**src/rtl/mem_arbiter_if.sv**
```systemverilog
// Memory-controller bus between the arbiter and the downstream controller.
//   master (arbiter)   : drives mc_req/mc_addr/mc_wdata/mc_type/mc_is_if,
//                        samples mc_busy/mc_done/mc_rdata
//   slave  (controller): the mirror image
// mc_req is held with stable payload until an edge with mc_busy=0;
// mc_done is a one-cycle completion pulse carrying mc_rdata.
interface mem_arbiter_if;
    logic        mc_req;
    logic [31:0] mc_addr;
    logic [31:0] mc_wdata;
    logic [3:0]  mc_type;
    logic        mc_is_if;
    logic        mc_busy;
    logic        mc_done;
    logic [31:0] mc_rdata;

    modport master (
        output mc_req, mc_addr, mc_wdata, mc_type, mc_is_if,
        input  mc_busy, mc_done, mc_rdata
    );

    modport slave (
        input  mc_req, mc_addr, mc_wdata, mc_type, mc_is_if,
        output mc_busy, mc_done, mc_rdata
    );
endinterface

```
**src/rtl/mem_arbiter.sv**
```systemverilog
// Two-requester memory arbiter: instruction fetch (IF) and load/store (LS)
// share one memory controller. Each requester owns a single pending slot;
// LS has priority, but after STARVE_LIMIT consecutive LS grants taken while
// an IF request waits, the IF request wins. flush cancels pending and
// in-flight fetches and never touches LS traffic.
// Ports:
//   clk, rst          : clock, asynchronous active-low reset
//   if_*              : fetch request in, ready/done/pc/inst out
//   flush             : cancel fetches
//   ls_*              : load/store request in, ready/done/rdata out
//   mc                : memory-controller bus (master side)
//   arb_busy          : high whenever a transaction is outstanding
module mem_arbiter #(
    parameter int STARVE_LIMIT = 3
) (
    input  logic                 clk,
    input  logic                 rst,
    input  logic                 if_req,
    input  logic [31:0]          if_addr,
    output logic                 if_ready,
    output logic                 if_done,
    output logic [31:0]          if_pc,
    output logic [31:0]          if_inst,
    input  logic                 flush,
    input  logic                 ls_req,
    input  logic [31:0]          ls_addr,
    input  logic [31:0]          ls_wdata,
    input  logic [3:0]           ls_type,
    output logic                 ls_ready,
    output logic                 ls_done,
    output logic [31:0]          ls_rdata,
    mem_arbiter_if.master        mc,
    output logic                 arb_busy
);
    typedef enum logic [1:0] {S_IDLE, S_ISSUE, S_WAIT, S_DROP} state_t;

    localparam logic [1:0] STARVE_MAX = 2'(STARVE_LIMIT);

    state_t      state_q, state_d;
    logic        if_valid_q, if_valid_d;
    logic [31:0] if_addr_q, if_addr_d;
    logic        ls_valid_q, ls_valid_d;
    logic [31:0] ls_addr_q, ls_addr_d;
    logic [31:0] ls_wdata_q, ls_wdata_d;
    logic [3:0]  ls_type_q, ls_type_d;
    logic [1:0]  starve_q, starve_d;
    logic        mc_req_q, mc_req_d;
    logic [31:0] mc_addr_q, mc_addr_d;
    logic [31:0] mc_wdata_q, mc_wdata_d;
    logic [3:0]  mc_type_q, mc_type_d;
    logic        mc_is_if_q, mc_is_if_d;
    logic        if_done_q, if_done_d;
    logic [31:0] if_pc_q, if_pc_d;
    logic [31:0] if_inst_q, if_inst_d;
    logic        ls_done_q, ls_done_d;
    logic [31:0] ls_rdata_q, ls_rdata_d;
    logic        if_cand;
    logic        pick_if;

    always_comb begin
        state_d    = state_q;
        if_valid_d = if_valid_q;
        if_addr_d  = if_addr_q;
        ls_valid_d = ls_valid_q;
        ls_addr_d  = ls_addr_q;
        ls_wdata_d = ls_wdata_q;
        ls_type_d  = ls_type_q;
        starve_d   = starve_q;
        mc_req_d   = mc_req_q;
        mc_addr_d  = mc_addr_q;
        mc_wdata_d = mc_wdata_q;
        mc_type_d  = mc_type_q;
        mc_is_if_d = mc_is_if_q;
        if_done_d  = 1'b0;
        if_pc_d    = if_pc_q;
        if_inst_d  = if_inst_q;
        ls_done_d  = 1'b0;
        ls_rdata_d = ls_rdata_q;

        // A fetch flushed at this very edge is no longer a candidate.
        if_cand = if_valid_q && !flush;
        pick_if = if_cand && (!ls_valid_q || starve_q == STARVE_MAX);

        // Slot fill; only possible while the slot is empty, so it never
        // collides with the selection below, which needs a full slot.
        if (!if_valid_q && if_req && !flush) begin
            if_valid_d = 1'b1;
            if_addr_d  = if_addr;
        end
        if (!ls_valid_q && ls_req) begin
            ls_valid_d = 1'b1;
            ls_addr_d  = ls_addr;
            ls_wdata_d = ls_wdata;
            ls_type_d  = ls_type;
        end

        case (state_q)
            S_IDLE: begin
                if (if_cand || ls_valid_q) begin
                    mc_req_d = 1'b1;
                    state_d  = S_ISSUE;
                    if (pick_if) begin
                        if_valid_d = 1'b0;
                        starve_d   = 2'd0;
                        mc_addr_d  = if_addr_q;
                        mc_wdata_d = 32'd0;
                        mc_type_d  = 4'd0;
                        mc_is_if_d = 1'b1;
                    end else begin
                        ls_valid_d = 1'b0;
                        mc_addr_d  = ls_addr_q;
                        mc_wdata_d = ls_wdata_q;
                        mc_type_d  = ls_type_q;
                        mc_is_if_d = 1'b0;
                        if (if_cand && starve_q != 2'd3)
                            starve_d = starve_q + 2'd1;
                    end
                end
            end
            S_ISSUE: begin
                if (mc_is_if_q && flush) begin
                    mc_req_d = 1'b0;
                    // If the controller took the request on this same edge
                    // a completion is still coming; swallow it in DROP so it
                    // cannot be mistaken for the next transaction's data.
                    state_d  = mc.mc_busy ? S_IDLE : S_DROP;
                end else if (!mc.mc_busy) begin
                    mc_req_d = 1'b0;
                    state_d  = S_WAIT;
                end
            end
            S_WAIT: begin
                if (mc.mc_done) begin
                    state_d = S_IDLE;
                    if (mc_is_if_q) begin
                        if (!flush) begin
                            if_done_d = 1'b1;
                            if_inst_d = mc.mc_rdata;
                            if_pc_d   = mc_addr_q;
                        end
                    end else begin
                        ls_done_d  = 1'b1;
                        ls_rdata_d = mc.mc_rdata;
                    end
                end else if (mc_is_if_q && flush) begin
                    state_d = S_DROP;
                end
            end
            S_DROP: begin
                if (mc.mc_done)
                    state_d = S_IDLE;
            end
            default: state_d = S_IDLE;
        endcase

        if (flush) begin
            if_valid_d = 1'b0;
            starve_d   = 2'd0;
        end
    end

    always_ff @(posedge clk or negedge rst) begin
        if (!rst) begin
            state_q    <= S_IDLE;
            if_valid_q <= 1'b0;
            if_addr_q  <= 32'd0;
            ls_valid_q <= 1'b0;
            ls_addr_q  <= 32'd0;
            ls_wdata_q <= 32'd0;
            ls_type_q  <= 4'd0;
            starve_q   <= 2'd0;
            mc_req_q   <= 1'b0;
            mc_addr_q  <= 32'd0;
            mc_wdata_q <= 32'd0;
            mc_type_q  <= 4'd0;
            mc_is_if_q <= 1'b0;
            if_done_q  <= 1'b0;
            if_pc_q    <= 32'd0;
            if_inst_q  <= 32'd0;
            ls_done_q  <= 1'b0;
            ls_rdata_q <= 32'd0;
        end else begin
            state_q    <= state_d;
            if_valid_q <= if_valid_d;
            if_addr_q  <= if_addr_d;
            ls_valid_q <= ls_valid_d;
            ls_addr_q  <= ls_addr_d;
            ls_wdata_q <= ls_wdata_d;
            ls_type_q  <= ls_type_d;
            starve_q   <= starve_d;
            mc_req_q   <= mc_req_d;
            mc_addr_q  <= mc_addr_d;
            mc_wdata_q <= mc_wdata_d;
            mc_type_q  <= mc_type_d;
            mc_is_if_q <= mc_is_if_d;
            if_done_q  <= if_done_d;
            if_pc_q    <= if_pc_d;
            if_inst_q  <= if_inst_d;
            ls_done_q  <= ls_done_d;
            ls_rdata_q <= ls_rdata_d;
        end
    end

    assign if_ready    = !if_valid_q;
    assign ls_ready    = !ls_valid_q;
    assign if_done     = if_done_q;
    assign if_pc       = if_pc_q;
    assign if_inst     = if_inst_q;
    assign ls_done     = ls_done_q;
    assign ls_rdata    = ls_rdata_q;
    assign arb_busy    = (state_q != S_IDLE);
    assign mc.mc_req   = mc_req_q;
    assign mc.mc_addr  = mc_addr_q;
    assign mc.mc_wdata = mc_wdata_q;
    assign mc.mc_type  = mc_type_q;
    assign mc.mc_is_if = mc_is_if_q;
endmodule

```
**src/flat_wrapper.sv**
```systemverilog
// flat-port wrapper written by rule: the top's interface ports become plain ports
module mem_arbiter_flat 
#(
    parameter int STARVE_LIMIT = 3
)
  (clk, rst, if_req, if_addr, if_ready, if_done, if_pc, if_inst, flush, ls_req, ls_addr, ls_wdata, ls_type, ls_ready, ls_done, ls_rdata, arb_busy, mc_mc_req, mc_mc_addr, mc_mc_wdata, mc_mc_type, mc_mc_is_if, mc_mc_busy, mc_mc_done, mc_mc_rdata);
  mem_arbiter_if mc_i ();
  input  logic clk;
  input  logic rst;
  input  logic if_req;
  input  logic [31:0] if_addr;
  output logic if_ready;
  output logic if_done;
  output logic [31:0] if_pc;
  output logic [31:0] if_inst;
  input  logic flush;
  input  logic ls_req;
  input  logic [31:0] ls_addr;
  input  logic [31:0] ls_wdata;
  input  logic [3:0] ls_type;
  output logic ls_ready;
  output logic ls_done;
  output logic [31:0] ls_rdata;
  output logic arb_busy;
  output wire logic [$bits(mc_i.mc_req)-1:0] mc_mc_req;
  output wire logic [$bits(mc_i.mc_addr)-1:0] mc_mc_addr;
  output wire logic [$bits(mc_i.mc_wdata)-1:0] mc_mc_wdata;
  output wire logic [$bits(mc_i.mc_type)-1:0] mc_mc_type;
  output wire logic [$bits(mc_i.mc_is_if)-1:0] mc_mc_is_if;
  input wire logic [$bits(mc_i.mc_busy)-1:0] mc_mc_busy;
  input wire logic [$bits(mc_i.mc_done)-1:0] mc_mc_done;
  input wire logic [$bits(mc_i.mc_rdata)-1:0] mc_mc_rdata;
  assign mc_mc_req = mc_i.mc_req;
  assign mc_mc_addr = mc_i.mc_addr;
  assign mc_mc_wdata = mc_i.mc_wdata;
  assign mc_mc_type = mc_i.mc_type;
  assign mc_mc_is_if = mc_i.mc_is_if;
  assign mc_i.mc_busy = mc_mc_busy;
  assign mc_i.mc_done = mc_mc_done;
  assign mc_i.mc_rdata = mc_mc_rdata;
  mem_arbiter #(.STARVE_LIMIT(STARVE_LIMIT)) u_core (.clk(clk), .rst(rst), .if_req(if_req), .if_addr(if_addr), .if_ready(if_ready), .if_done(if_done), .if_pc(if_pc), .if_inst(if_inst), .flush(flush), .ls_req(ls_req), .ls_addr(ls_addr), .ls_wdata(ls_wdata), .ls_type(ls_type), .ls_ready(ls_ready), .ls_done(ls_done), .ls_rdata(ls_rdata), .mc(mc_i), .arb_busy(arb_busy));
endmodule
```
**config.mk**
```make
export PLATFORM = asap7
export DESIGN_NAME = mem_arbiter_flat
export DESIGN_NICKNAME = d
export VERILOG_FILES = /design/src/rtl/mem_arbiter_if.sv /design/src/rtl/mem_arbiter.sv /design/src/flat_wrapper.sv
export SDC_FILE = /design/constraint.sdc
export NUM_CORES = 1
export LEC_CHECK = 0
export BUFFER_PORTS_ARGS = -buffer_cell BUFx3_ASAP7_75t_R
export CAP_MARGIN = 25
export CORE_ASPECT_RATIO = 1.1
export CORE_MARGIN = 1
export CORE_UTILIZATION = 50
export CORNER = WC
export DETAILED_ROUTE_END_ITERATION = 6
export PLACE_DENSITY = 0.75
export RECOVER_POWER = 100
export SETUP_SLACK_MARGIN = 10.0
export SLEW_MARGIN = 5
export SYNTH_ARGS = -nofsm -noshare
export SYNTH_HDL_FRONTEND = slang
export SYNTH_SLANG_ARGS = --single-unit
```
**constraint.sdc**
```tcl
# times in ps, capacitances in fF
create_clock -name clk -period 1000 [get_ports clk]
set_input_delay 100 -clock clk [delete_from_list [all_inputs] [get_ports clk]]
set_output_delay 100 -clock clk [all_outputs]
set_load 0.5 [all_outputs]
```
Word level (Yosys, flattened, before mapping) --
Cells that the tools add are included.
Storage, ports and cells: register bits after elaboration 274, output and inout port bits 171, input port bits 139, word-level logic and storage cells 91
Cells by class: equality and inequality tests 9, reductions and logical operators 24, bitwise logic cells 2, add/subtract/negate cells 1, multiplexer cells 37
Operators with widths (number):
- 32-bit 2-to-1 mux | 2
- 2-bit 2-to-1 mux | 12
- 1-bit 2-to-1 mux | 20
- 3-bit AND reduction | 3
- 2-bit one-hot mux with 4 select lines | 1
- 4-bit AND reduction | 2
- 2-bit nonzero test | 4
- 1-bit logical AND | 7
- 2-bit == test, second input constant | 3
- 3-bit by 2-bit inequality test with 1-bit output, second input constant | 2
- 4-bit 2-to-1 mux | 1
- 2-bit inequality test, second input constant | 2
- 1-bit zero test | 3
- 3-bit nonzero test | 1
- 2-bit by 1-bit adder with 2-bit output, second input constant | 1
- 2-bit by 1-bit == test with 1-bit output, second input constant | 1
- 2-bit zero test | 1
- 1-bit logical OR | 2
- 2-bit by 1-bit inequality test with 1-bit output, second input constant | 1
- 1-bit inverter | 2
- 1-bit one-hot mux with 2 select lines | 1
- 2-bit AND reduction | 1

Longest topological paths before layout --
Gate-level depths: netlist of the first run.
depth in word-level cells 8, depth in mapped cells 7, gate-level depth less buffers 5

Worst setup path after synthesis of the first run --
Ideal clock, no wire load.
path kind input-to-reg, from input port flush, to register u_core.if_pc_q[12], in the netlist u_core.if_pc[12], data required time 966.0 ps, setup slack 602.6 ps, buffers on the path 3, setup time 34.0 ps, stages on the path 6, arrival time 363.4 ps, cell sequence BUFx3 > OR5x2 > INVx4 > BUFx12f > BUFx6f > OA21x2
Between the ends: cells in the longest elaborated chain, start to end 2
RTL lines:
- from (decl) | line flat_wrapper.sv:16 | input logic flush;
- 1-bit inverter (no line)
- 4-bit AND reduction (no line)
- to (signal assigned) | line mem_arbiter.sv:197 | if_pc_q <= if_pc_d;
- to (decl) | line mem_arbiter.sv:53 | logic [31:0] if_pc_q, if_pc_d;
No other way between the ends. A chain may end at the register's enable or synchronous reset.

Worst setup path after layout of the first run --
from register u_core.state_q[0], to register u_core.if_pc_q[2], in the netlist u_core.if_pc[2]
Between the ends: cells in the longest elaborated chain, start to end 2
RTL lines:
- from (decl) | line mem_arbiter.sv:39 | state_t state_q, state_d;
- from (signal assigned) | line mem_arbiter.sv:183 | state_q <= state_d;
- 2-bit == test | line mem_arbiter.sv:97 | case (state_q)
- 4-bit AND reduction (no line)
No other way between the ends.

==> out/results.ini, run 1 <==
[worst_setup_path]
path_buf_inv=3
cp.arrival_ps=910
end_kind=flip-flop
crit_chain=INVx1 > OR5x1 > INVx4 > BUFx3 > NAND2x1 > OA21x2
path_max_fanout=66
crit_family=buffers and inverters
startpoint_type=flip-flop
worstPathRequired_ps=1111
crit_path_top_delay_cell=OR5x1
critPathKind=flip-flop to flip-flop
max_stage_delay_ps=200

[global_routing]
grt_pass1_wl_um=5990
grtUsageTotal_pct=11.0
grt_max_degree=84
grt_pass1_vias=11600
grt_overflow=0

[timing]
min_period_over_period_pct=79.9
fmax_mhz=1250
rsz0062_at_grt=no
fin_crit_ps=799
finalSetupViolCount=0
worst_pin_slew_ps=577
clock-skew-final_ps=12.5
worst_slew_margin_rel_pct=-80.5
slew_violations=617
fin_setup_tns_ps=0
report.final.hold_viol_count=0

[layout]
final_nets=2004
post-route-util_pct=69.2
antenna_cells=0
fin_area_um2=232
layout-drive-gt1-share_pct=40.5
area_growth_pct=37.0
fillerInstances=1633

[logic_synthesis]
ys.flop_type=DFFASRHQNx1
synthArstFlopShare_pct=100
syn_area_um2=170
synth_cell_types=30
synthCells=1042
synth-seq-area-share_pct=61.3
synth_seq_cells=274
yosys_warnings=1
syn_area_per_cell_um2=0.163

[clock_network]
htree_levels=1
cts_tree=done
holdBufCountCts=159
cts.sinks=274
postCtsSetupBuffers=0
cts_buffers=31
ctsLongestPathBuffers=3
insertion_delay_ps=148
clk_pin_slew_worst_paths_ps=24
cts_root_buf=BUFx4

[place]
gp_congestion=0.574
dp_hpwl_um=2540
place.port_buffers=309
dpl-instance-area_um2=208

[drt]
wirelength_um=4010
wl_per_cell_um=1.97
route.detailed.drc=0
via_per_inst=6.28
ant_nets=0
firstDrtPassIters=4
vias=12700
drt_iter0_drc=371

[power]
vdd_drop_max_mv=1.62
power_mw=1.11
powerDensity_mw_per_mm2=4770
p_leak_nw=2150

[die]
io_pins=310
fp.dieW_um=19.6
start_util_pct=50.5
core_area_um2=335
dieArea_um2=417
num_rows=71
die_y_um=21.3

[hold_path]
worstHoldPathType=input port to flip-flop

[outcome]
status=finished, violations left
failed_checks=slew limit

[run]
max_cap_viol_count=0

-- kinds of logic (layout without fill, tap and decap cells) --
kind of cell | after synthesis | count (layout) | synth area share, %
buffers and inverters | 242 | 814 | 7.96
AOI/OAI and AO/OA | 310 | 310 | 19.5
other | 1 | 274 | 0.0258
and+or+nand+nor | 215 | 215 | 11.2
DFF | 274 | 274 | 61.3
-- flip-flops by register name (all words and copies together), names as in the netlist, 2 cells and up --
signal / flops
u_core.if_pc: 32
u_core.ls_type_q: 4
u_core.ls_wdata_q: 32
u_core.if_addr_q: 32
u_core.mc.mc_wdata: 32
u_core.state_q: 2
u_core.ls_rdata: 32
u_core.starve_q: 2
u_core.if_inst: 32
u_core.mc.mc_type: 4
u_core.ls_addr_q: 32
u_core.mc.mc_addr: 32
-- path summary, 6_finish.rpt --
kind / end / from / slack (ps) / cells after the start
worst min-delay path: u_core.ls_addr_q[14]$_DFFE_PN0P_ / ls_addr[14] / 10 / 3
worst min register to register: u_core.mc.mc_addr[1]$_DFFE_PN0P_ / u_core.if_addr_q[1]$_DFFE_PN0P_ / 75 / 1
worst max-delay path: u_core.if_pc[2]$_DFFE_PN0P_ / u_core.state_q[0]$_DFFE_PN0P_ / 201 / 6
min in group asynchronous: u_core.if_inst[30]$_DFFE_PN0P_ / rst / 62 / 3
max in group asynchronous: u_core.ls_wdata_q[10]$_DFFE_PN0P_ / rst / 716 / 3
worst max register to register: u_core.if_pc[2]$_DFFE_PN0P_ / u_core.state_q[0]$_DFFE_PN0P_ / 201 / 6
-- tightest hold or removal path: stages --
cell and delay, ps:
BUFx2 23, BUFx3 25, AO21x1 32
-- report_power, final --
part	internal, mW	total, mW	switching, mW
sequential	0.402	0.480	0.0767
clock	0.115	0.199	0.0842
combinational	0.233	0.428	0.194
total	0.750	1.11	0.355
-- cells in the final DEF (no fill, tap or decap), drive strengths merged --
master / instances
OA22: 32
AND4: 1
AND2: 35
DFFASRHQN: 274
NOR2: 133
OR3: 1
BUF: 635
INV: 179
OA211: 1
OR4: 3
OA21: 38
NAND3: 1
OAI21: 34
OAI22: 36
AOI21: 1
AO21: 167
OR5: 2
AND3: 4
NAND2: 33
OA31: 1
TIEHI: 274
OR2: 2
-- cell type report --
cell class / count / area (um2) / share of cell area (%)
tie: 274 / 12.0 / 5.16
multi-input combinational: 525 / 52.1 / 22.4
timing repair buffer: 580 / 44.3 / 19.1
inverter: 179 / 7.87 / 3.39
tap: 142 / 4.14 / 1.78
clock buffer: 55 / 7.98 / 3.43
sequential: 274 / 104 / 44.7
-- routing by layer --
| layer | routed length [um] | track usage [%] |
|---|---|---|
| M2 | 1320 | 25.2 |
| M3 | 2020 | 22.2 |
| M4 | 500 | 3.34 |
| M5 | 171 | 3.25 |
| M6 | 0 | 0 |
| M7 | 0 | 0 |
-- Yosys cell counts, types with 2 or more instances --
master | number | area (um2)
BUFx3 | 15 | 1.31
AO21x2 | 19 | 1.94
BUFx6f | 5 | 0.729
OR2x2 | 2 | 0.175
OA22x2 | 32 | 4.67
OAI21x1 | 34 | 3.97
AND2x2 | 35 | 3.06
AND3x1 | 4 | 0.350
DFFASRHQNx1 | 274 | 104
INVx1 | 177 | 7.74
AO21x1 | 148 | 12.9
OA21x2 | 38 | 3.88
OAI22x1 | 36 | 5.25
NAND2x1 | 33 | 2.89
BUFx2 | 40 | 2.92
OR4x1 | 3 | 0.306
BUFx12f | 2 | 0.525
NOR2x1 | 133 | 11.6
-- per-stage QoR --
step                cells  hold slack (ps)  worst slack (ps)
CTS                  1929            0.119               314
detailed placement   1715             83.7               317
global route         2029            -1.10               169
finish               2029             9.68               201
global placement     1715             83.2               327
floorplan            1315             71.8               603
(Power assumes the default switching activity.)
==> inputs of run 2 (changes only) <==
PLACE_DENSITY = 0.78   (was 0.75)
clock period = 731 ps   (was 1000 ps; I/O delays follow)
==> out/results.ini, run 2 (synthesis gave the netlist of run 1 again) <==
[outcome]
status=finished, violations left
failed_checks=slew limit

[power]
power_mw=1.53  ; +38%
p_leak_nw=2190  ; +1.5%
powerDensity_mw_per_mm2=6520  ; +37%
vdd_drop_max_mv=2.02  ; +24%

[clock_network]
cts_buffers=34  ; +9.7%
insertion_delay_ps=135  ; -13 ps
cts_root_buf=BUFx4
htree_levels=2  ; +1
ctsLongestPathBuffers=3  ; unchanged
cts.sinks=274  ; unchanged
clk_pin_slew_worst_paths_ps=21  ; -3 ps
cts_tree=done

[worst_setup_path]
path_max_fanout=57  ; -14%
critPathKind=flip-flop to flip-flop
r2r-start=u_core.state_q[0]$_DFFE_PN0P_
reg2reg_depth=5  ; -1
cp.arrival_ps=712  ; -198 ps
worstPathRequired_ps=831  ; -280 ps
end_kind=flip-flop
startpoint_type=flip-flop
r2r_slack_ps=118  ; -82 ps
r2r-end=u_core.if_pc[18]$_DFFE_PN0P_

[timing]
fin_hold_ws_ps=14.2  ; +4.54 ps
fmax_mhz=1630  ; +30%
clock-skew-final_ps=10.0  ; -2.48 ps
finalWorstSetupSlack_ps=118  ; -82.2 ps
worst_slew_margin_rel_pct=-85.5  ; -5.1 points
slew_violations=595  ; -3.6%
worst_pin_slew_ps=594  ; +16.3 ps
report.final.hold_viol_count=0  ; unchanged
min_period_over_period_pct=83.8  ; +3.9 points
rsz0062_at_grt=no
fin_setup_tns_ps=0  ; unchanged
fin_crit_ps=613  ; -187 ps
finalSetupViolCount=0  ; unchanged

[layout]
final_nets=2023  ; +0.95%
fin_area_um2=234  ; +0.80%
final_cell_mix=466 x BUFx2, 274 x DFFASRHQNx1, 274 x TIEHIx1
area_growth_pct=38.1
fillerInstances=1634  ; +0.061%
antenna_cells=0  ; unchanged
layout-drive-gt1-share_pct=41.1  ; +0.61 points
layout_commonest_cell=BUFx2

[die]
die_y_um=21.3  ; unchanged
start_util_pct=50.5  ; unchanged
num_rows=71  ; unchanged
io_pins=310  ; unchanged
dieArea_um2=417  ; unchanged
fp.dieW_um=19.6  ; unchanged
core_area_um2=335  ; unchanged

[drt]
ant_nets=0  ; unchanged
wirelength_um=3920  ; -2.1%
via_per_inst=6.24  ; -0.62%
firstDrtPassIters=4  ; unchanged
drt_iter0_drc=370  ; -0.27%
wl_per_cell_um=1.92  ; -3.0%
vias=12800  ; +0.26%
route.detailed.drc=0  ; unchanged

[place]
dp_hpwl_um=2540  ; about the same
place.port_buffers=309  ; unchanged
dpl-instance-area_um2=209  ; +0.13%
gp_congestion=0.579  ; +0.82%
place_ws_ps=218  ; -98.9 ps

[hold_path]
min_path_cells=4  ; +1
worstHoldPathType=input port to flip-flop
holdPathEnd=u_core.starve_q[1]$_DFFE_PN0P_
worstHoldStart=flush

[global_routing]
grt_pass1_wl_um=6330  ; +5.6%
grtUsageTotal_pct=11.5  ; +0.55 points
grt_pass1_vias=12400  ; +7.2%
grt_max_degree=89  ; +6.0%
grt_overflow=0  ; unchanged

[run]
max_cap_viol_count=0  ; unchanged

run 2: worst max-delay path by stage:
stage / startpoint / to / slack, ps
after global placement: u_core.state_q[0]$_DFFE_PN0P_ / u_core.if_pc[18]$_DFFE_PN0P_ / 223
after floorplan: u_core.state_q[0]$_DFFE_PN0P_ / u_core.if_pc[12]$_DFFE_PN0P_ / 341
final: u_core.state_q[0]$_DFFE_PN0P_ / u_core.if_pc[18]$_DFFE_PN0P_ / 118
after global routing: u_core.state_q[0]$_DFFE_PN0P_ / u_core.if_pc[22]$_DFFE_PN0P_ / 95
after CTS: u_core.state_q[0]$_DFFE_PN0P_ / u_core.if_pc[18]$_DFFE_PN0P_ / 209
after detailed placement: u_core.state_q[0]$_DFFE_PN0P_ / u_core.if_pc[29]$_DFFE_PN0P_ / 218
run 2: per-layer routing:
metal  global-route usage (%)  wire [um]  share of wire, %
M3                       23.8       1950                50
M7                          0          0                 0
M6                          0          0                 0
M5                       3.15        167               4.3
M2                       25.9       1300                33
M4                       3.67        502                13
run 2: layout make-up:
type	count	area, um2	area share [%]
clock buffers	57	8.59	3.67
inverters	179	7.84	3.35
multi-input cells	525	52.1	22.3
flip-flops and latches	274	104	44.4
well taps	142	4.14	1.77
tie cells	274	12.0	5.12
repair buffers	596	45.5	19.5
run 2: what timing repair did:
action                                 4_1_cts  5_1_grt
setup buffers                                0        0
hold buffers                               273        0
endpoints found under the hold margin      258        0
run 2: worst max-delay path, cell delays in order (launching register included):
cell	delay, ps
DFFASRHQNx1	106
INVx1	37
OR5x2	92
INVx2	150
BUFx3	120
OA21x2	54
run 2: per-stage QoR:
step	std cells	util, %
global placement	1717	62.2
CTS	2047	70.7
floorplan	1315	-
finish	2047	69.8
global route	2047	69.8
detailed placement	1717	62.2
run 2: where the power goes:
part           switching [mW]  total [mW]  internal, mW
clock network           0.117       0.288         0.171
registers               0.108       0.659         0.551
logic                   0.263       0.579         0.314
==> inputs of run 3 (changes only) <==
PLACE_DENSITY = 0.75   (was 0.78)
clock period = 640 ps   (was 731 ps; I/O delays follow)
==> out/results.ini, run 3 (synthesis gave the netlist of run 1 again) <==
[outcome]
status=finished, violations left
failed_checks=slew limit

[drt]
vias=12800  ; +0.57%
wl_per_cell_um=1.92  ; +0.41%
via_per_inst=6.22  ; -0.21%
firstDrtPassIters=4  ; unchanged
drt_iter0_drc=275  ; -26%
route.detailed.drc=0  ; unchanged
ant_nets=0  ; unchanged
wirelength_um=3970  ; +1.2%

[timing]
slew_violations=344  ; -42%
fin_hold_ws_ps=9.73  ; -4.49 ps
fin_setup_tns_ps=0  ; unchanged
worst_slew_margin_rel_pct=-64.9  ; +21 points
min_period_over_period_pct=85.5  ; +1.7 points
finalSetupViolCount=0  ; unchanged
fin_crit_ps=547  ; -65.1 ps
worst_pin_slew_ps=528  ; -66.0 ps
fmax_mhz=1830  ; +12%
rsz0062_at_grt=no
report.final.hold_viol_count=0  ; unchanged
clock-skew-final_ps=9.34  ; -0.658 ps

[die]
num_rows=71  ; unchanged
fp.dieW_um=19.6  ; unchanged
start_util_pct=50.5  ; unchanged
io_pins=310  ; unchanged
die_y_um=21.3  ; unchanged
dieArea_um2=417  ; unchanged
core_area_um2=335  ; unchanged

[worst_setup_path]
crit_path_top_delay_cell=BUFx2
r2r_slack_ps=93  ; -26 ps
crit_family=buffers and inverters
r2r-start=u_core.if_valid_q$_DFF_PN0_
path_max_fanout=45  ; -21%
crit_chain=OR4x1 > NAND3x1 > BUFx2 > OA22x2 > OAI21x1
reg2reg_depth=5  ; unchanged
max_stage_delay_ps=173  ; +23 ps
worstPathRequired_ps=756  ; -74 ps
critPathKind=flip-flop to flip-flop
startpoint_type=flip-flop
r2r-end=u_core.mc.mc_addr[24]$_DFFE_PN0P_
cp.arrival_ps=664  ; -49 ps
end_kind=flip-flop
path_buf_inv=1  ; -2

[layout]
layout_commonest_cell=BUFx2
antenna_cells=0  ; unchanged
final_cells=2063  ; +0.78%
final_cell_mix=484 x BUFx2, 274 x DFFASRHQNx1, 274 x TIEHIx1
layout-drive-gt1-share_pct=41.6  ; +0.49 points
area_growth_pct=38.7
final_nets=2037  ; +0.69%

[clock_network]
holdBufCountCts=274  ; +0.37%
insertion_delay_ps=133  ; -2 ps
ctsLongestPathBuffers=3  ; unchanged
postCtsSetupBuffers=0  ; unchanged
cts_root_buf=BUFx4
cts_tree=done
clk_pin_slew_worst_paths_ps=23  ; about the same
cts.sinks=274  ; unchanged
cts_buffers=34  ; unchanged
htree_levels=2  ; unchanged

[power]
p_leak_nw=2200  ; +0.84%
powerDensity_mw_per_mm2=7410  ; +14%
vdd_drop_max_mv=2.38  ; +18%

[global_routing]
grt_max_degree=80  ; -10%
grt_pass1_vias=12100  ; -2.8%
grtUsageTotal_pct=11.4  ; -0.12 points
grt_pass1_wl_um=6240  ; -1.4%
grt_overflow=0  ; unchanged

[run]
max_cap_viol_count=0  ; unchanged

[place]
gp_congestion=0.570  ; -1.6%
dp_hpwl_um=2600  ; +2.2%
place.port_buffers=309  ; unchanged
placed_cells=1721  ; +0.23%

[hold_path]
min_path_cells=4  ; unchanged
worstHoldPathType=input port to flip-flop
worstHoldStart=ls_wdata[1]
holdPathEnd=u_core.ls_wdata_q[1]$_DFFE_PN0P_

-- run 3: cell type report --
type | count | area [um2]
clock buffers | 58 | 8.54
clock inverters | 1 | 0.102
fillers | 1662 | 100
inverters | 179 | 7.87
multi-input cells | 525 | 52.1
flip-flops and latches | 274 | 104
well taps | 142 | 4.14
tie cells | 274 | 12.0
repair buffers | 610 | 46.6
-- run 3: worst register-to-register path: cells and delay by family, from the launching register on --
family	cells	stage delay [ps]
AO/OA/AOI/OAI	2	120
flip-flops	1	127
buffers and inverters	1	173
AND/OR/NAND/NOR	2	109
-- run 3: how the worst max path moves through the flow --
stage / startpoint / endpoint / slack, ps / cells after the start
3_5_place_dp: u_core.state_q[0]$_DFFE_PN0P_ / u_core.if_pc[15]$_DFFE_PN0P_ / 156 / 5
6_report: u_core.if_valid_q$_DFF_PN0_ / u_core.mc.mc_addr[24]$_DFFE_PN0P_ / 93 / 5
4_1_cts: u_core.state_q[0]$_DFFE_PN0P_ / u_core.if_pc[15]$_DFFE_PN0P_ / 151 / 5
2_1_floorplan: u_core.state_q[0]$_DFFE_PN0P_ / u_core.if_pc[12]$_DFFE_PN0P_ / 250 / 6
3_3_place_gp: u_core.state_q[0]$_DFFE_PN0P_ / u_core.if_pc[15]$_DFFE_PN0P_ / 165 / 5
5_1_grt: u_core.state_q[1]$_DFFE_PN0P_ / u_core.ls_rdata[11]$_DFFE_PN0P_ / 63 / 5
-- run 3: layer usage --
layer | track usage (%) | up-vias | routed length, um
M1 | - | 4742 | -
M2 | 26.1 | 6956 | 1350
M3 | 23.4 | 943 | 1990
M4 | 3.41 | 198 | 471
M5 | 3.19 | 2 | 156
M6 | 0 | 0 | 0
M7 | 0 | - | 0
-- run 3: power by group --
| part | internal [mW] | switching [mW] |
|---|---|---|
| clock | 0.194 | 0.136 |
| sequential | 0.629 | 0.122 |
| combinational | 0.358 | 0.302 |
| total | 1.18 | 0.560 |
-- run 3: stage by stage --
stage / setup slack (ps) / total power [mW] / cell area (um2) / util [%]
after floorplan: 250 / 1.18 / 181 / -
after global placement: 165 / 1.42 / 209 / 62.3
after detailed placement: 156 / 1.43 / 209 / 62.3
after CTS: 151 / 1.78 / 238 / 70.9
after global routing: 63.1 / 1.81 / 235 / 70.1
final: 92.5 / 1.74 / 235 / 70.1
